===== config.mk =====
export PLATFORM = asap7
export DESIGN_NAME = fetch_queue
export DESIGN_NICKNAME = d
export VERILOG_FILES = /design/src/rtl/fetch_queue_pkg.sv /design/src/rtl/fetch_queue_mem.sv /design/src/rtl/fetch_queue.sv
export SDC_FILE = /design/constraint.sdc
export NUM_CORES = 1
export LEC_CHECK = 0
export ABC_AREA = 1
export BUFFER_PORTS_ARGS = -buffer_cell BUFx2_ASAP7_75t_R
export CORE_MARGIN = 1.5
export CORE_UTILIZATION = 35
export CORNER = BC
export CTS_CLUSTER_DIAMETER = 50
export DETAILED_ROUTE_END_ITERATION = 6
export SLEW_MARGIN = 0
export SYNTH_ARGS = -nofsm -noshare
export SYNTH_HDL_FRONTEND = slang
export SYNTH_HIERARCHICAL = 1
export SYNTH_MINIMUM_KEEP_SIZE = 0
export SYNTH_SLANG_ARGS = --single-unit

===== constraint.sdc =====
# times in ps, capacitances in fF
create_clock -name fq_clk -period 720 [get_ports fq_clk]
set_clock_uncertainty 15 [all_clocks]
set_input_delay 36 -clock fq_clk [delete_from_list [all_inputs] [get_ports fq_clk]]
set_output_delay 36 -clock fq_clk [all_outputs]
set_load 1 [all_outputs]

===== src/rtl/fetch_queue_pkg.sv =====
// Shared datapath defines plus the fetch-queue package: default sizes, the
// 0/1/2 transfer-amount type and the decode pop-request clamp.
`ifndef FETCH_QUEUE_DEFINES
`define FETCH_QUEUE_DEFINES
`ifndef DWIDTH
`define DWIDTH 32
`endif
`ifndef PC_WIDTH
`define PC_WIDTH 32
`endif
`define FQ_DEPTH 8
`define FQ_POP_W 2
`endif

package fetch_queue_pkg;

  localparam int FQ_DEPTH_DEF    = `FQ_DEPTH;
  localparam int FQ_DWIDTH_DEF   = `DWIDTH;
  localparam int FQ_PC_WIDTH_DEF = `PC_WIDTH;
  localparam int FQ_POP_W        = `FQ_POP_W;

  // Entries moved through one side of the queue in a single cycle.
  typedef enum logic [1:0] {
    XFER_NONE = 2'd0,
    XFER_ONE  = 2'd1,
    XFER_TWO  = 2'd2
  } xfer_e;

  // Decode never retires more than two entries; a request of 3 means two.
  function automatic logic [FQ_POP_W-1:0] clamp_pop(input logic [FQ_POP_W-1:0] req);
    if (req > FQ_POP_W'(XFER_TWO)) begin
      return FQ_POP_W'(XFER_TWO);
    end
    return req;
  endfunction

endpackage


===== src/rtl/fetch_queue_mem.sv =====
// Fetch-queue storage: DEPTH x {pc, instr} registers, two write ports and two
// combinational read ports. Contents are not reset; validity lives in the count.
module fetch_queue_mem
  import fetch_queue_pkg::*;
#(
  parameter int DEPTH    = FQ_DEPTH_DEF,
  parameter int DWIDTH   = FQ_DWIDTH_DEF,
  parameter int PC_WIDTH = FQ_PC_WIDTH_DEF
) (
  input  logic                     clk_i,
  input  logic                     we1_i,
  input  logic                     we2_i,
  input  logic [$clog2(DEPTH)-1:0] waddr1_i,
  input  logic [$clog2(DEPTH)-1:0] waddr2_i,
  input  logic [PC_WIDTH-1:0]      wpc1_i,
  input  logic [DWIDTH-1:0]        winstr1_i,
  input  logic [PC_WIDTH-1:0]      wpc2_i,
  input  logic [DWIDTH-1:0]        winstr2_i,
  input  logic [$clog2(DEPTH)-1:0] raddr1_i,
  input  logic [$clog2(DEPTH)-1:0] raddr2_i,
  output logic [PC_WIDTH-1:0]      rpc1_o,
  output logic [DWIDTH-1:0]        rinstr1_o,
  output logic [PC_WIDTH-1:0]      rpc2_o,
  output logic [DWIDTH-1:0]        rinstr2_o
);

  localparam int EW = PC_WIDTH + DWIDTH;

  logic [EW-1:0] mem_q [DEPTH];

  // The two write addresses are always adjacent, so the ports never collide.
  always_ff @(posedge clk_i) begin
    if (we1_i) begin
      mem_q[waddr1_i] <= {wpc1_i, winstr1_i};
    end
    if (we2_i) begin
      mem_q[waddr2_i] <= {wpc2_i, winstr2_i};
    end
  end

  assign {rpc1_o, rinstr1_o} = mem_q[raddr1_i];
  assign {rpc2_o, rinstr2_o} = mem_q[raddr2_i];

endmodule


===== src/rtl/fetch_queue.sv =====
// Dual-slot instruction fetch queue: accepts up to two fetched {pc, instr}
// pairs per cycle and presents the two oldest entries to dual-issue decode.
module fetch_queue
  import fetch_queue_pkg::*;
#(
  parameter int DEPTH    = FQ_DEPTH_DEF,
  parameter int DWIDTH   = FQ_DWIDTH_DEF,
  parameter int PC_WIDTH = FQ_PC_WIDTH_DEF
) (
  input  logic                    fq_clk,
  input  logic                    fq_rst,
  input  logic                    fq_i_ce,
  input  logic                    fq_i_flush,
  input  logic                    fq_i_valid_1,
  input  logic                    fq_i_valid_2,
  input  logic [DWIDTH-1:0]       fq_i_instr_1,
  input  logic [DWIDTH-1:0]       fq_i_instr_2,
  input  logic [PC_WIDTH-1:0]     fq_i_pc_1,
  input  logic [PC_WIDTH-1:0]     fq_i_pc_2,
  output logic                    fq_o_ready,
  input  logic [FQ_POP_W-1:0]     fq_i_pop_cnt,
  output logic                    fq_o_valid_1,
  output logic                    fq_o_valid_2,
  output logic [DWIDTH-1:0]       fq_o_instr_1,
  output logic [DWIDTH-1:0]       fq_o_instr_2,
  output logic [PC_WIDTH-1:0]     fq_o_pc_1,
  output logic [PC_WIDTH-1:0]     fq_o_pc_2,
  output logic [$clog2(DEPTH):0]  fq_o_count
);

  localparam int AW = $clog2(DEPTH);
  localparam int CW = AW + 1;
  localparam logic [CW-1:0] READY_LIM = CW'(DEPTH - 2);

  logic [AW-1:0] rd_ptr_q, rd_ptr_d;
  logic [AW-1:0] wr_ptr_q, wr_ptr_d;
  logic [CW-1:0] count_q, count_d;

  logic                ready;
  logic [1:0]          push_req;
  logic [FQ_POP_W-1:0] pop_req;
  xfer_e               push_cnt, pop_cnt;
  logic [1:0]          push_n, pop_n;

  logic [PC_WIDTH-1:0] rpc1, rpc2;
  logic [DWIDTH-1:0]   rinstr1, rinstr2;

  // Ready only looks at the registered count; same-cycle pops earn no credit.
  assign ready    = (count_q <= READY_LIM);
  assign push_req = {1'b0, fq_i_valid_1} + {1'b0, fq_i_valid_1 & fq_i_valid_2};
  assign pop_req  = clamp_pop(fq_i_pop_cnt);

  always_comb begin
    push_cnt = XFER_NONE;
    pop_cnt  = XFER_NONE;
    if (fq_i_ce && !fq_i_flush) begin
      if (ready) begin
        push_cnt = xfer_e'(push_req);
      end
      // Never retire more than is held, so the head cannot pass the tail.
      if (count_q < CW'(pop_req)) begin
        pop_cnt = xfer_e'(count_q[1:0]);
      end else begin
        pop_cnt = xfer_e'(pop_req);
      end
    end
  end

  assign push_n = push_cnt;
  assign pop_n  = pop_cnt;

  always_comb begin
    rd_ptr_d = rd_ptr_q;
    wr_ptr_d = wr_ptr_q;
    count_d  = count_q;
    if (fq_i_flush) begin
      rd_ptr_d = '0;
      wr_ptr_d = '0;
      count_d  = '0;
    end else begin
      wr_ptr_d = wr_ptr_q + AW'(push_n);
      rd_ptr_d = rd_ptr_q + AW'(pop_n);
      count_d  = count_q + CW'(push_n) - CW'(pop_n);
    end
  end

  always_ff @(posedge fq_clk) begin
    if (fq_rst) begin
      rd_ptr_q <= '0;
      wr_ptr_q <= '0;
      count_q  <= '0;
    end else begin
      rd_ptr_q <= rd_ptr_d;
      wr_ptr_q <= wr_ptr_d;
      count_q  <= count_d;
    end
  end

  fetch_queue_mem #(
    .DEPTH    (DEPTH),
    .DWIDTH   (DWIDTH),
    .PC_WIDTH (PC_WIDTH)
  ) u_mem (
    .clk_i     (fq_clk),
    .we1_i     (push_n != 2'd0),
    .we2_i     (push_n == 2'd2),
    .waddr1_i  (wr_ptr_q),
    .waddr2_i  (wr_ptr_q + AW'(1)),
    .wpc1_i    (fq_i_pc_1),
    .winstr1_i (fq_i_instr_1),
    .wpc2_i    (fq_i_pc_2),
    .winstr2_i (fq_i_instr_2),
    .raddr1_i  (rd_ptr_q),
    .raddr2_i  (rd_ptr_q + AW'(1)),
    .rpc1_o    (rpc1),
    .rinstr1_o (rinstr1),
    .rpc2_o    (rpc2),
    .rinstr2_o (rinstr2)
  );

  // Stale array contents never leak out: invalid slots read as zero.
  assign fq_o_ready   = ready;
  assign fq_o_count   = count_q;
  assign fq_o_valid_1 = (count_q != '0);
  assign fq_o_valid_2 = (count_q >= CW'(2));
  assign fq_o_pc_1    = fq_o_valid_1 ? rpc1    : '0;
  assign fq_o_instr_1 = fq_o_valid_1 ? rinstr1 : '0;
  assign fq_o_pc_2    = fq_o_valid_2 ? rpc2    : '0;
  assign fq_o_instr_2 = fq_o_valid_2 ? rinstr2 : '0;

endmodule


===== asap7_excerpts/config.mk =====
# Some lines of asap7/config.mk
# A value set with ?= is a default, which the design's own settings replace.
export DONT_USE_CELLS          = *x1p*_ASAP7* *xp*_ASAP7*
export DONT_USE_CELLS          += SDF* ICG*
export IO_PLACER_H             ?= M4
export IO_PLACER_V             ?= M5
export MIN_ROUTING_LAYER       ?= M2
export MIN_CLK_ROUTING_LAYER   ?= M4
export MAX_ROUTING_LAYER       ?= M7

===== asap7_excerpts/tech.lef =====
# Some lines of asap7/lef/asap7_tech_1x_201209.lef
LAYER M1
  TYPE ROUTING ;
  DIRECTION VERTICAL ;
  PITCH 0.036 ;
  WIDTH 0.018 ;
END M1
LAYER M2
  TYPE ROUTING ;
  DIRECTION HORIZONTAL ;
  WIDTH 0.018 ;
  PITCH 0.045 0.036 ;
END M2
LAYER M3
  TYPE ROUTING ;
  DIRECTION VERTICAL ;
  PITCH 0.036 ;
  WIDTH 0.018 ;
END M3
LAYER M4
  TYPE ROUTING ;
  DIRECTION HORIZONTAL ;
  PITCH 0.048 ;
  WIDTH 0.024 ;
END M4
LAYER M5
  TYPE ROUTING ;
  DIRECTION VERTICAL ;
  PITCH 0.048 ;
  WIDTH 0.024 ;
END M5
LAYER M6
  TYPE ROUTING ;
  DIRECTION HORIZONTAL ;
  PITCH 0.064 ;
  WIDTH 0.032 ;
END M6
LAYER M7
  TYPE ROUTING ;
  DIRECTION VERTICAL ;
  PITCH 0.064 ;
  WIDTH 0.032 ;
  TYPE ROUTING ;
  DIRECTION VERTICAL ;
END M7
# Some lines of asap7/lef/asap7sc7p5t_28_R_1x_220121a.lef
SITE asap7sc7p5t
  CLASS CORE ;
  SIZE 0.054 BY 0.270 ;
END asap7sc7p5t

===== asap7_excerpts/setRC.tcl =====
# Some lines of asap7/setRC.tcl
# kohm/um and fF/um, for estimates until the routed wires are extracted.
set_layer_rc -layer M2 -resistance 4.62311E-02 -capacitance 1.84542E-01
set_layer_rc -layer M3 -resistance 3.63251E-02 -capacitance 1.53955E-01
set_layer_rc -layer M4 -resistance 2.03083E-02 -capacitance 1.89434E-01
set_layer_rc -layer M5 -resistance 1.93005E-02 -capacitance 1.71593E-01
set_layer_rc -layer M6 -resistance 1.18619E-02 -capacitance 1.76146E-01
set_layer_rc -layer M7 -resistance 1.25311E-02 -capacitance 1.47030E-01
set_wire_rc -signal -resistance 3.23151E-02 -capacitance 1.73323E-01
set_wire_rc -clock -resistance 5.13971E-02 -capacitance 1.44549E-01

===== asap7_excerpts/cells.lib =====
/* An excerpt, not the whole library; the values are those that the flow read. Cells: for some kinds
   of gate, the type with the most total area after synthesis (run 1). It also covers part of the
   worst setup path after layout (run 1). Some of that path's arcs have their delay table, in full.
   All files have the units and conditions of the first. Everything else is left out. */
/* asap7/lib/NLDM/asap7sc7p5t_AO_RVT_FF_nldm_211120.lib.gz */
library (asap7sc7p5t_AO_RVT_FF_nldm_211120) {
  delay_model : table_lookup;
  capacitive_load_unit (1,ff);
  leakage_power_unit : "1pW";
  time_unit : "1ps";
  voltage_unit : "1V";
  input_threshold_pct_fall : 50;
  input_threshold_pct_rise : 50;
  nom_temperature : 0;
  nom_voltage : 0.77;
  output_threshold_pct_fall : 50;
  output_threshold_pct_rise : 50;
  slew_lower_threshold_pct_fall : 10;
  slew_lower_threshold_pct_rise : 10;
  slew_upper_threshold_pct_fall : 90;
  slew_upper_threshold_pct_rise : 90;
  operating_conditions (PVT_0P77V_0C) {
    process : 1;
    temperature : 0;
    voltage : 0.77;
  }
  cell (AOI21x1_ASAP7_75t_R) {
    area : 0.11664;
    leakage_power () {
      value : 80.7926;
    }
    pin (Y) {
      direction : output;
      function : "(!A1 * !B) + (!A2 * !B)";
    }
    pin (A1) {
      direction : input;
      capacitance : 1.23979;
    }
    pin (A2) {
      direction : input;
      capacitance : 1.08977;
    }
    pin (B) {
      direction : input;
      capacitance : 1.24162;
    }
  }
}
/* asap7/lib/NLDM/asap7sc7p5t_INVBUF_RVT_FF_nldm_220122.lib.gz */
library (asap7sc7p5t_INVBUF_RVT_FF_nldm_211120) {
  lu_table_template (delay_template_7x7_x1) {
    variable_1 : input_net_transition;
    variable_2 : total_output_net_capacitance;
  }
  cell (BUFx2_ASAP7_75t_R) {
    area : 0.0729;
    pin (Y) {
      direction : output;
      function : "A";
      timing () {
        related_pin : "A";
        timing_sense : positive_unate;
        timing_type : combinational;
        cell_fall (delay_template_7x7_x1) {
          index_1 ("5, 10, 20, 40, 80, 160, 320");
          index_2 ("1.44, 2.88, 5.76, 11.52, 23.04, 46.08, 92.16");
          values ( \
            "13.3951, 15.6055, 19.421, 26.363, 39.8217, 66.6058, 120.096", \
            "15.033, 17.2451, 21.0313, 27.9712, 41.4448, 68.2199, 121.71", \
            "18.1586, 20.3794, 24.1683, 31.066, 44.5322, 71.325, 124.821", \
            "22.9131, 25.2633, 29.1814, 36.1697, 49.6531, 76.4239, 129.922", \
            "29.5341, 32.0679, 36.0939, 43.2757, 56.7233, 83.4518, 136.725", \
            "38.7051, 41.5085, 45.8997, 53.2235, 66.7106, 93.3994, 146.873", \
            "51.8613, 55.0698, 59.9474, 67.7138, 81.4166, 108.192, 161.789" \
          );
        }
      }
    }
    pin (A) {
      direction : input;
      capacitance : 0.577042;
    }
  }
}
/* asap7/lib/NLDM/asap7sc7p5t_OA_RVT_FF_nldm_211120.lib.gz */
library (asap7sc7p5t_OA_RVT_FF_nldm_211120) {
  cell (OAI21x1_ASAP7_75t_R) {
    area : 0.11664;
    leakage_power () {
      value : 91.5746;
    }
    pin (Y) {
      direction : output;
      function : "(!A1 * !A2) + (!B)";
    }
    pin (A1) {
      direction : input;
      capacitance : 1.23921;
    }
    pin (A2) {
      direction : input;
      capacitance : 1.07892;
    }
    pin (B) {
      direction : input;
      capacitance : 1.37889;
    }
  }
}
/* asap7/lib/NLDM/asap7sc7p5t_SIMPLE_RVT_FF_nldm_211120.lib.gz */
library (asap7sc7p5t_SIMPLE_RVT_FF_nldm_250407) {
  lu_table_template (delay_template_7x7) {
    variable_1 : input_net_transition;
    variable_2 : total_output_net_capacitance;
  }
  cell (NAND2x1_ASAP7_75t_R) {
    area : 0.08748;
    pin (Y) {
      direction : output;
      function : "(!A) + (!B)";
      timing () {
        related_pin : "A";
        timing_sense : negative_unate;
        timing_type : combinational;
        cell_rise (delay_template_7x7) {
          index_1 ("5, 10, 20, 40, 80, 160, 320");
          index_2 ("0.72, 1.44, 2.88, 5.76, 11.52, 23.04, 46.08");
          values ( \
            "7.75494, 9.7572, 13.6493, 21.2951, 36.4812, 66.7706, 127.311", \
            "9.39398, 11.4082, 15.3268, 23.0008, 38.2052, 68.507, 129.047", \
            "12.2943, 14.6909, 18.764, 26.4519, 41.6977, 72.0438, 132.584", \
            "16.4925, 19.5726, 24.8797, 33.49, 48.736, 79.0879, 139.679", \
            "22.6271, 26.6672, 33.6571, 44.9163, 62.784, 93.2773, 153.858", \
            "31.9254, 37.2873, 46.4897, 61.2265, 84.8613, 121.191, 182.38", \
            "47.13, 54.009, 65.6682, 85.2453, 116.418, 164.373, 238.201" \
          );
        }
      }
    }
    pin (A) {
      direction : input;
      capacitance : 1.07898;
    }
    pin (B) {
      direction : input;
      capacitance : 1.08055;
    }
  }
}
/* asap7/lib/NLDM/asap7sc7p5t_SEQ_RVT_FF_nldm_220123.lib */
library (asap7sc7p5t_SEQ_RVT_FF_nldm_220123) {
  cell (DFFHQNx1_ASAP7_75t_R) {
    area : 0.2916;
    leakage_power () {
      value : 150.698;
    }
    pin (QN) {
      direction : output;
      function : "IQN";
    }
    pin (CLK) {
      direction : input;
      capacitance : 0.52201;
    }
    pin (D) {
      direction : input;
      capacitance : 0.62135;
    }
    ff (IQN,IQNN) {
      clocked_on : "CLK";
      next_state : "!D";
    }
  }
}

# Word level (Yosys, flattened, before mapping)
# Memory sizes are Yosys's and may differ from the RTL's. A register that Yosys moved wholly into a read port is not among the register bits.
# Cells that the tools add are included.
[totals] elab_cells=38 output_inout_bits=135 input_bits=136 mem_bits_rw=512 regBits=10 memories=1
[op_classes] n_bitwise=1 n_eq_ne=1 muxes=16 order_cmp=4 n_reduce_logical=5 add_sub_neg=7
[memory_table] name="u_mem.mem_q" words=8 word_bits=64 read_ports=2 rd_clocked_by_memory_dff=1 write_ports=2 line="fetch_queue_mem.sv:29" text="logic [EW-1:0] mem_q [DEPTH];"
[ops] op="$mux W32" count=4
[ops] op="$mux W2" count=6
[ops] op="$add A3 B1 Y3 const B" count=2
[ops] op="$add A3 B2 Y3" count=2
[ops] op="$mux W1" count=5
[ops] op="$add A4 B2 Y4" count=1
[ops] op="$ge A4 B2 Y1 const B" count=1
[ops] op="$le A4 B3 Y1 const B" count=1
[ops] op="$lt A4 B2 Y1" count=1
[ops] op="$reduce_bool A4 Y1" count=1
[ops] op="$sub A4 B2 Y4" count=1
[ops] op="$mux W3" count=1
[ops] op="$add A1 B1 Y2" count=1
[ops] op="$eq A2 B2 Y1 const B" count=1
[ops] op="$gt A2 B2 Y1 const B" count=1
[ops] op="$reduce_bool A2 Y1" count=1
[ops] op="$reduce_or A2 Y1" count=1
[ops] op="$and A1 B1 Y1" count=1
[ops] op="$logic_and A1 B1 Y1" count=1
[ops] op="$logic_not A1 Y1" count=1

# Longest topological paths before layout
# Gate-level depths: netlist (run 1).
[depth] word_depth=8 mapped_depth=12

# Modules after synthesis
# The synthesis (run 1) kept the hierarchy.
[by_module_without_submodules] mod="fetch_queue_mem" cells_per_inst=5694 instances=1 seq_area_each_um2=149.299 area_per_inst_um2=659.453
[by_module_without_submodules] mod="fetch_queue" cells_per_inst=236 instances=1 seq_area_each_um2=2.916 area_per_inst_um2=23.503

# Least setup slack after synthesis (run 1)
# No wires, ideal clock.
[synth_timing] path_type="register to register" start="register count_q[1] (netlist: fq_o_count[1])" end="memory u_mem/mem_q[1][0] (netlist bit)" arrival_time_ps=251.5 slack_ps=442.4 setup_time_ps=11.2 stages_incl_launch_ff=12 n_path_buf=3 cell_sequence="DFFHQNx1 INVx2 AOI21x1 NAND2x2 NOR2x1 NAND2x1 BUFx3 NOR2x1 BUFx3 BUFx3 AOI21x1 OAI21x1"
[synth_lines] element="from (decl)" line="fetch_queue.sv:37" text="logic [CW-1:0] count_q, count_d;"
[synth_lines] element="from (signal assigned)" line="fetch_queue.sv:95" text="count_q <= count_d;"
[synth_lines] element="to (decl)" line="fetch_queue_mem.sv:29"

# Final worst setup path (run 1)
[layout_timing] start="register rd_ptr_q[0]" end="output fq_o_instr_2[14]"
[layout_between] elab_chain_len=3
[layout_rtl] element="from (decl)" line="fetch_queue.sv:35" text="logic [AW-1:0] rd_ptr_q, rd_ptr_d;"
[layout_rtl] element="from (signal assigned)" line="fetch_queue.sv:93" text="rd_ptr_q <= rd_ptr_d;"
[layout_rtl] element="$add A3 B1 Y3" line="fetch_queue.sv:114" text=".raddr2_i (rd_ptr_q + AW'(1)),"
[layout_rtl] element="$mem_v2 Z8 W64"
[layout_rtl] element="via rinstr2[14]" line="fetch_queue.sv:46" text="logic [DWIDTH-1:0] rinstr1, rinstr2;"
[layout_rtl] element="$mux W32" line="fetch_queue.sv:129" text="assign fq_o_instr_2 = fq_o_valid_2 ? rinstr2 : '0;"
[layout_rtl] element="to (decl)" line="fetch_queue.sv:25" text="output logic [DWIDTH-1:0] fq_o_instr_2,"
# The timed path passes the listed nets, and every way through them passes these cells.

# The excerpt's cells in the synthesized netlist (run 1)
[synth_cell_usage] cell="DFFHQNx1" count=522 total_area_um2=152.215
[synth_cell_usage] cell="OAI21x1" count=1029 total_area_um2=120.023
[synth_cell_usage] cell="AOI21x1" count=767 total_area_um2=89.463
[synth_cell_usage] cell="NAND2x1" count=731 total_area_um2=63.948
[synth_cell_usage] cell="BUFx2" count=503 total_area_um2=36.669
[synth_cell_usage] cell="types not in the excerpt (21)" count=2378 total_area_um2=220.639
[synth_cell_usage] cell="all cells" count=5930 total_area_um2=682.956

# Slew, load and delay along the final worst setup path (run 1)
# Loads are pin plus wire capacitance. Wire resistance can move a delay away from a plain table lookup.
[layout_path_start] path_type="register to output" launch_clk_at_ps=69.4
[layout_arcs] cell="DFFHQNx3" arc="CLK -> QN" edges="rise -> fall" input_wire_delay_ps=0.0 input_transition_ps=12.4 fanout=49 load_fF=62.38 arc_delay_ps=86.5
[layout_arcs] cell="BUFx6f" arc="A -> Y" edges="fall -> fall" input_wire_delay_ps=36.8 input_transition_ps=178.0 fanout=106 load_fF=123.99 arc_delay_ps=46.5
[layout_arcs] cell="NAND2x1" arc="A -> Y" edges="fall -> rise" input_wire_delay_ps=183.7 input_transition_ps=577.6 fanout=1 load_fF=1.34 arc_delay_ps=79.6
[layout_arcs] cell="AOI21x1" arc="A1 -> Y" edges="rise -> fall" input_wire_delay_ps=0.1 input_transition_ps=78.4 fanout=1 load_fF=1.18 arc_delay_ps=17.1
[layout_arcs] cell="OAI21x1" arc="A2 -> Y" edges="fall -> rise" input_wire_delay_ps=0.1 input_transition_ps=22.2 fanout=1 load_fF=1.57 arc_delay_ps=13.4
[layout_arcs] cell="NAND2x1" arc="A -> Y" edges="rise -> fall" input_wire_delay_ps=0.3 input_transition_ps=23.6 fanout=1 load_fF=2.05 arc_delay_ps=11.2
[layout_arcs] cell="AND2x2" arc="B -> Y" edges="fall -> fall" input_wire_delay_ps=0.4 input_transition_ps=17.1 fanout=1 load_fF=0.80 arc_delay_ps=16.8
[layout_arcs] cell="BUFx2" arc="A -> Y" edges="fall -> fall" input_wire_delay_ps=0.1 input_transition_ps=8.3 fanout=1 load_fF=1.56 arc_delay_ps=14.6
[layout_capture] arrival_time_ps=576.8 required_time_ps=669.0 slack_ps=92.2

==> reports/results.txt, run 1 <==
status: finished with violations
failing checks: slew limit
DR DRC count: 0
global-route wire length before repair: 30.4 mm
Final setup viols: 0
WL/cell: 3.08 µm
Core Region: 1940 µm²
routed wire length: 21.0 mm
via count: 53,877
global placer's final weighted congestion: 0.574
Mapped Area: 683 µm²
Die Width: 47.2 µm
simple-gate portion of the synthesized area: 36.2%
clock latency on the worst-skew pair: 71 ps
hold buffers post-CTS: 665
RSZ-0062 raised after global routing: no
post-synthesis xor/xnor area fraction: 0.141%
hold_sp: fq_i_instr_1[31]
DP Worst Slack: 196 ps
CTS Sinks: 522
maximum clock insertion buffer count: 3
endpoint kind of the worst setup timing path: output port
row count: 163
maximum VDD drop: 2.72 mV
drt first-iter violations: 609
Worst Hold Class: in -> reg
CTS resizes: 0
fraction of layout cells with a size suffix above 1: 24.4%
post-CTS setup buffers: 0
die area: 2230 µm²
DRT Pass-1 Iters: 4
vias per inst: 7.88
PortBufs: 270
Critical R2R Launch: fq_o_count[1]$_SDFF_PP0_
Ys Warns: 33
CTS tree: built
Final Power: 3.42 mW
sequential area share after synthesis: 22.3%
Final min period: 628 ps
CP max FO: 106
Die Y: 47.2 µm
diodes inserted: 0
Mapped Cells: 5,930
WP data required: 669 ps
leakage power: 513 nW
Final #Nets: 6,541
initial core utilization: 35.2%
Worst-Margin Slew: 595 ps
CP Launch Point: rd_ptr_q[0]$_SDFF_PP0_
filler cell count: 9,812
CP Data Arrival Time: 577 ps
total grt overflow: 0
Area Growth Syn to Fin: 9.86%
max-cap check violation count: 0
crit share post-route: 87.2%
pwr dens: 4550 nW/µm²
Core Util, Final: 38.6%
Final Hold Fails: 0
flops & latches, synth: 522
ANT nets after route: 0
final slew viol count: 94
DP HPWL: 12.9 mm
Crit Path Category: reg -> out
clock transition at the registers of the reported paths: 15 ps
Post-Syn Nets: 6,069
TNS Setup: 0 ps
compound-cell area share of the yosys netlist: 30.8%
Avg Cell Area, Syn: 0.115 µm²
vias in the first global route: 49,238
CTS root buffer: BUFx16f
CTS Buf Count: 34
Adder-Cell Fraction of Synth Area: 0.0897%
Slew HR: -85.9%
Tot GR Track Use: 11.1%
Ports: 271
Max Clk Rate: 1.59 GHz
pin count of the biggest net entering global routing: 107
final worst setup slack: 92.2 ps
largest family of logic cells by synthesized area: simple AND/OR/NAND/NOR gates
startpoint types: register
H-tree Lvls: 2
Netlist cell types: 26
report_power, final:
group	switching, mW	internal [mW]
Clock	0.476	0.739
Combinational	0.515	0.406
Sequential	0.0378	1.24
Total	1.03	2.39
Yosys cell counts (all sizes together):
cell type | number | area [µm²]
OAI21 | 1029 | 120
NOR2 | 813 | 71.6
AOI21 | 767 | 89.5
NAND2 | 736 | 64.7
BUF | 600 | 46.1
INV | 573 | 25.3
DFFHQN | 522 | 152
NAND3 | 451 | 72.3
AND2 | 395 | 34.6
NOR3 | 24 | 3.85
XOR2 | 6 | 0.962
AO21 | 4 | 0.350
OA21 | 4 | 0.408
AND3 | 3 | 0.379
FA | 3 | 0.612
cell usage in the layout, fill, tap and decap left out, drive strengths merged:
cell,Yosys,routed
AND2,395,395
AND3,3,3
AO21,4,4
AOI21,767,767
BUF,600,1086
CKINVDC,0,2
DFFHQN,522,522
FA,3,3
INV,573,581
NAND2,736,736
NAND3,451,451
NOR2,813,813
NOR3,24,24
OA21,4,4
OAI21,1029,1029
XOR2,6,6
flip-flops by register name, summed over array words and instances (netlist names):
name / flops
fq_o_count: 4
rd_ptr_q: 3
u_mem/mem_q: 512
wr_ptr_q: 3
area by class of cell:
class                   instances  area, µm²  area share [%]
multi-input cells            4235        461            61.5
repair buffers               1036       80.3            10.7
clock buffers                  50       17.6            2.35
well taps                     408       11.9            1.59
flip-flops and latches        522        152            20.3
clock inverters                10       1.50           0.200
inverters                     573       25.5            3.40
per-stage QoR:
step / hold WS (ps) / cells / cell area, µm²
2_1_floorplan: 24.6 / 5930 / 683
3_3_place_gp: 34.4 / 6109 / 683
3_5_place_dp: 34.4 / 6109 / 683
4_1_cts: 0.0192 / 6834 / 750
5_1_grt: 1.10 / 6834 / 750
6_report: 7.41 / 6834 / 750
worst paths after layout:
| path | endpoint | slack (ps) | cells after the start |
|---|---|---|---|
| setup / recovery | fq_o_instr_2[14] | 92 | 7 |
| hold / removal | u_mem/mem_q[6][31]$_DFFE_PP_ | 7 | 5 |
| setup reg to reg | u_mem/mem_q[7][0]$_DFFE_PP_ | 183 | 13 |
| hold reg to reg | u_mem/mem_q[7][24]$_DFFE_PP_ | 35 | 3 |
cells by family (layout without fill, tap and decap cells):
logic type               after synthesis  after routing
AND/OR/NAND/NOR                     2422           2422
AO/OA/AOI/OAI                       1804           1804
buffers and inverters               1173           1669
flip-flops                           522            522
XOR/XNOR                               6              6
adder cells (fa/ha/maj)                3              3
critical path: stages, from the launching register on:
cell and delay [ps]:
DFFHQNx3 87, BUFx6f 47, NAND2x1 80, AOI21x1 17, OAI21x1 13, NAND2x1 11, AND2x2 17, BUFx2 15
routing by layer:
metal | global-route usage [%] | vias up | share of wire [%] | wire [µm]
M3 | 24.1 | 3243 | 51 | 10700
M7 | 0 | - | 0 | 0
M2 | 25.5 | 30397 | 37 | 7860
M4 | 1.92 | 368 | 9.0 | 1890
M1 | - | 19859 | - | -
M6 | 0 | 2 | 0.014 | 3
M5 | 1.88 | 8 | 2.7 | 564
No activity file was read; power rests on OpenSTA's default activity.
==> inputs of run 2 (changes only) <==
--- a/config.mk
+++ b/config.mk
@@ -10,8 +10,10 @@
 export CORE_MARGIN = 1.5
 export CORE_UTILIZATION = 35
 export CORNER = BC
+export CTS_BUF_LIST = BUFx16f_ASAP7_75t_R
 export CTS_CLUSTER_DIAMETER = 50
 export DETAILED_ROUTE_END_ITERATION = 6
+export MAX_ROUTING_LAYER = M5
 export SLEW_MARGIN = 0
 export SYNTH_ARGS = -nofsm -noshare
 export SYNTH_HDL_FRONTEND = slang
==> reports/results.txt, run 2 (same netlist as run 1, synthesis figures left out) <==
DR WL M4: 1.62 mm (-14%)
CP bufs+invs: 4 (+2)
Area Growth Syn to Fin: 9.17%
total grt overflow: 0 (unchanged)
failing checks: slew limit
Worst path top cell family by delay: buffers and inverters
startpoint types: register
global placer's final weighted congestion: 0.633 (+10%)
RSZ-0062 raised after global routing: no
max layer used: M5
max-cap check violation count: 0 (unchanged)
endpoint kind of the worst setup timing path: output port
fraction of layout cells with a size suffix above 1: 24.4% (about the same)
crit share post-route: 77.8% (-9.4 points)
Final setup viols: 0 (unchanged)
H-tree Lvls: 2 (unchanged)
Core Util, Final: 38.4% (-0.24 points)
DRT Pass-1 Iters: 4 (unchanged)
row count: 163 (unchanged)
maximum clock insertion buffer count: 3 (unchanged)
TNS Setup: 0 ps (unchanged)
Logic pwr share: 28.9% (+1.9 points)
WP data required: 669 ps (about the same)
pwr dens: 4280 nW/µm² (-6.0%)
clock latency on the worst-skew pair: 68 ps (-3 ps)
wl on M2: 8.09 mm (+3.0%)
most frequent cells in the layout: OAI21x1 (1,029), BUFx2 (939), NOR2x1 (788)
Die Y: 47.2 µm (unchanged)
Cell Chain, Critical Path: INVx3, BUFx6f, BUFx6f, NAND2x1, AOI21x1, OAI21x1, NAND2x1, AND2x2, BUFx2
CTS root buffer: BUFx16f
max reg flops: 512 (unchanged)
diodes inserted: 0 (unchanged)
M3 WL: 10.8 mm (+0.90%)
PortBufs: 270 (unchanged)
status: finished with violations
Register Area: 152 µm² (unchanged)
CTS Buf Count: 34 (unchanged)
vias per inst: 7.81 (-1.0%)
Die Width: 47.2 µm (unchanged)
Core Region: 1940 µm² (unchanged)
Final #Nets: 6,543 (+0.031%)
CP Data Arrival Time: 509 ps (-68 ps)
maximum VDD drop: 2.41 mV (-11%)
Worst Hold Class: in -> reg
post-CTS setup buffers: 0 (unchanged)
pin count of the biggest net entering global routing: 107 (unchanged)
Largest Register: u_mem/mem_q
most common cell after layout, fill and taps aside: OAI21x1
Final Power: 3.19 mW (-6.6%)
Tot GR Track Use: 14.5% (+3.4 points)
Final Hold Fails: 0 (unchanged)
Slew HR: -9.88% (+76 points)
via count: 53,363 (-0.95%)
CTS tree: built
WL/cell: 3.08 µm (+0.11%)
filler cell count: 9,690 (-1.2%)
Crit Path Category: reg -> out
global-route wire length before repair: 30.4 mm (about the same)
max incr delay on CP: 53 ps (-34 ps)
Final min period: 560 ps (-67.6 ps)
ANT nets after route: 0 (unchanged)
Worst-Margin Slew: 352 ps (-243 ps)
drt first-iter violations: 625 (+2.6%)
area of the multi-input gates: 461 µm² (unchanged)
initial core utilization: 35.2% (unchanged)
leakage power: 508 nW (-1.1%)
die area: 2230 µm² (unchanged)
Design Area, Final: 746 µm² (-0.62%)
final slew viol count: 62 (-34%)
CP max FO: 83 (-22%)
Ports: 271 (unchanged)
Max Clk Rate: 1.78 GHz (+12%)
clock transition at the registers of the reported paths: 15 ps (about the same)
worst-path cell with the longest stage delay: DFFHQNx1
DP HPWL: 13.0 mm (+0.39%)
Int Power: 2.15 mW (-9.9%)
routed wire length: 21.1 mm (+0.15%)
CTS Sinks: 522 (unchanged)
part of the power in the clock network: 31.0% (-4.6 points)
Flop pwr share: 40.1% (+2.6 points)
Psw: 1.04 mW (+1.0%)
vias in the first global route: 48,855 (-0.78%)
Sw Ratio: 32.6% (+2.5 points)
placed inst area: 682 µm² (about the same)
DR DRC count: 0 (unchanged)
## run 2: cell types whose count changed in the layout (fill, tap and decap cells not counted), sizes merged
cell  change
INV      +13
BUF      -10
## run 2: path summary, 6_finish.rpt
kind         cells past startpoint                            to                          from  slack [ps]
max                              9                 fq_o_pc_1[30]        rd_ptr_q[1]$_SDFF_PP0_         160
max reg2reg                     13   u_mem/mem_q[7][8]$_DFFE_PP_      fq_o_count[1]$_SDFF_PP0_         178
min reg2reg                      3  u_mem/mem_q[7][57]$_DFFE_PP_  u_mem/mem_q[7][57]$_DFFE_PP_          35
min                              5  u_mem/mem_q[7][40]$_DFFE_PP_                  fq_i_pc_1[8]          10
## run 2: worst register-to-register path: stages, from the launching register on
cell,delay (ps)
DFFHQNx1,50
INVx2,18
AOI21x1,19
NAND2x2,15
NOR2x1,25
NAND2x1,21
BUFx3,37
NOR2x2,111
INVx2,114
BUFx6f,42
NOR2x1,27
BUFx2,16
OAI21x1,8
BUFx2,14
## run 2: cell type report
class | instances | area share (%)
Tap cell | 408 | 1.60
Timing Repair Buffer | 1038 | 10.7
Inverter | 573 | 3.42
Multi-Input combinational cell | 4235 | 61.9
Sequential cell | 522 | 20.4
Clock buffer | 38 | 1.63
Clock inverter | 23 | 0.329
## run 2: per-layer routing
layer  GRT usage (%)  vias to the layer above
M7                 -                        -
M6                 -                        0
M5              1.76                        0
M4              1.60                      336
M3              24.3                     2897
M2              25.7                    30267
M1                 -                    19863
## run 2: what timing repair did
action                     4_1_cts  5_1_grt
setup endpoints to repair        0        0
gates resized for setup          0        0
hold buffers                   669        0
hold endpoints to repair       521        0
## run 2: power by group through the flow
| stage | Sequential, mW | Combinational (mW) | Clock, mW |
|---|---|---|---|
| 6_report | 1.28 | 0.922 | 0.988 |
| 3_5_place_dp | 1.32 | 0.825 | 0 |
| 5_1_grt | 1.28 | 0.965 | 1.02 |
| 3_3_place_gp | 1.32 | 0.822 | 0 |
| 4_1_cts | 1.28 | 0.921 | 0.990 |
| 2_1_floorplan | 1.31 | 0.710 | 0 |
## run 2: through the flow
step | instances | setup WS [ps] | hold WS (ps)
global route | 6837 | 164 | 6.13
finish | 6837 | 160 | 10.2
global placement | 6107 | 205 | 34.5
detailed placement | 6107 | 204 | 34.7
floorplan | 5930 | 442 | 24.6
CTS | 6837 | 191 | 0.0331
==> inputs of run 3 (changes only) <==
==> constraint.sdc (replaced) <==
# times in ps, capacitances in fF
create_clock -name fq_clk -period 543 [get_ports fq_clk]
set_clock_uncertainty 15 [all_clocks]
set_input_delay 27.15 -clock fq_clk [delete_from_list [all_inputs] [get_ports fq_clk]]
set_output_delay 27.15 -clock fq_clk [all_outputs]
set_load 1 [all_outputs]
==> reports/results.txt, run 3 (same netlist as run 1, synthesis figures left out) <==
global placer's final weighted congestion: 0.635 (+0.33%)
Final #Nets: 6,731 (+2.9%)
pwr dens: 5390 nW/µm² (+26%)
CTS tree: built
WL/cell: 3.01 µm (-2.5%)
most frequent cells in the layout: BUFx2 (1,056), OAI21x1 (1,029), NOR2x1 (788)
H-tree Lvls: 1 (-1)
Max Clk Rate: 1.96 GHz
diodes inserted: 0 (unchanged)
leakage power: 524 nW (+3.3%)
Slew HR: 2.66% (+13 points)
Crit Path Category: reg -> out
DR DRC count: 0 (unchanged)
Core Region: 1940 µm² (unchanged)
Final min period: 511 ps
M3 WL: 10.7 mm (-1.5%)
CTS resizes: 0 (unchanged)
via count: 54,409 (+2.0%)
fraction of layout cells with a size suffix above 1: 26.4% (+2.1 points)
total grt overflow: 0 (unchanged)
final slew viol count: 0 (-100%)
worst-path cell with the longest stage delay: BUFx3
most used cell, CP: AND2x2
Hold Path Cell Cnt: 6 (+1)
CTS Buf Count: 31 (-8.8%)
CTS Sinks: 522 (unchanged)
CP max FO: 59 (-29%)
vias in the first global route: 49,773 (+1.9%)
wl on M2: 8.12 mm (+0.32%)
routed wire length: 21.1 mm (+0.19%)
DP HPWL: 13.8 mm (+6.8%)
vias per inst: 7.75 (-0.73%)
startpoint types: register
Final setup viols: 0 (unchanged)
most common cell after layout, fill and taps aside: BUFx2
Final Hold Fails: 0 (unchanged)
crit share post-route: 94.1%
Worst-Margin Slew: 311 ps (-40.1 ps)
hold buffers post-CTS: 786 (+17%)
CP Data Arrival Time: 469 ps (-41 ps)
CTS root buffer: BUFx16f
pin count of the biggest net entering global routing: 86 (-20%)
max-cap check violation count: 0 (unchanged)
Ports: 271 (unchanged)
Cell Chain, Critical Path: BUFx6f, BUFx3, AND2x2, NOR2x1, OAI21x1, NAND2x1, AND2x2, BUFx2
clock transition at the registers of the reported paths: 14 ps (about the same)
Tot GR Track Use: 14.4% (about the same)
PortBufs: 270 (unchanged)
ANT nets after route: 0 (unchanged)
status: complete, no violations
clock latency on the worst-skew pair: 69 ps (about the same)
TNS Setup: 0 ps (unchanged)
maximum clock insertion buffer count: 3 (unchanged)
DR WL M4: 1.83 mm (+13%)
Final Non-Filler Cells: 7,022 (+2.7%)
Die Y: 47.2 µm (unchanged)
drt first-iter violations: 634 (+1.4%)
Worst path top cell family by delay: buffers and inverters
global-route wire length before repair: 30.6 mm (+0.50%)
R2R depth: 11 (-2)
die area: 2230 µm² (unchanged)
max reg flops: 512 (unchanged)
row count: 163 (unchanged)
RSZ-0062 raised after global routing: no
maximum VDD drop: 4.00 mV (+66%)
Die Width: 47.2 µm (unchanged)
max incr delay on CP: 63 ps (+10 ps)
Worst Hold Class: in -> reg
endpoint kind of the worst setup timing path: output port
Cells after DPL: 6,180 (+1.2%)
post-CTS setup buffers: 0 (unchanged)
initial core utilization: 35.2% (unchanged)
DRT Pass-1 Iters: 6 (+2)
Area Growth Syn to Fin: 11.2%
CP bufs+invs: 3 (-1)
Largest Register: u_mem/mem_q
WP data required: 501 ps (-168 ps)
WP depth: 8 (-1)
## run 3: layer usage
layer	global-route usage [%]	part of all wire, %
M7	-	0
M6	-	0
M5	1.55	2.4
M4	1.64	8.7
M3	24.0	50
M2	26.3	38
## run 3: stage by stage
stage                     worst slack (ps)  area, µm²  hold WS [ps]  utilization, %  total power [mW]
after CTS                             88.3        759        0.0405            39.1              4.10
after detailed placement               161        690          34.6            35.5              2.84
after global placement                 164        690          34.5            35.5              2.84
final                                 32.3        759          7.33            39.1              4.09
after global routing                  55.3        759          4.01            39.1              4.20
after floorplan                        265        683          15.8               -              2.68
## run 3: path summary, 6_finish.rpt
check                           slack, ps                   startpoint                      endpoint
worst max-delay path                   32       rd_ptr_q[0]$_SDFF_PP0_                  fq_o_pc_2[2]
worst min-delay path                    7                fq_i_pc_2[19]  u_mem/mem_q[1][51]$_DFFE_PP_
worst max register to register        127     fq_o_count[1]$_SDFF_PP0_  u_mem/mem_q[3][32]$_DFFE_PP_
worst min register to register         35  u_mem/mem_q[7][4]$_DFFE_PP_   u_mem/mem_q[7][4]$_DFFE_PP_
## run 3: worst min-delay path: cells and delay by family
family / cells / cell delay (ps)
AO/OA/AOI/OAI: 1 / 6
AND/OR/NAND/NOR: 1 / 11
buffers and inverters: 4 / 58
## run 3: layout make-up
class / instances / area, µm²
timing repair buffer: 1229 / 96.3
fill: 9707 / 1180
clock buffer: 32 / 10.3
tap: 408 / 11.9
clock inverter: 23 / 1.75
inverter: 573 / 25.5
sequential: 522 / 152
multi-input combinational: 4235 / 461
## run 3: where the power goes
group	internal, mW	total [mW]	leakage [nW]	switching (mW)
clock	0.558	1.15	11.4	0.595
combinational	0.552	1.24	428	0.689
sequential	1.65	1.70	84.7	0.0502
total	2.76	4.09	524	1.33
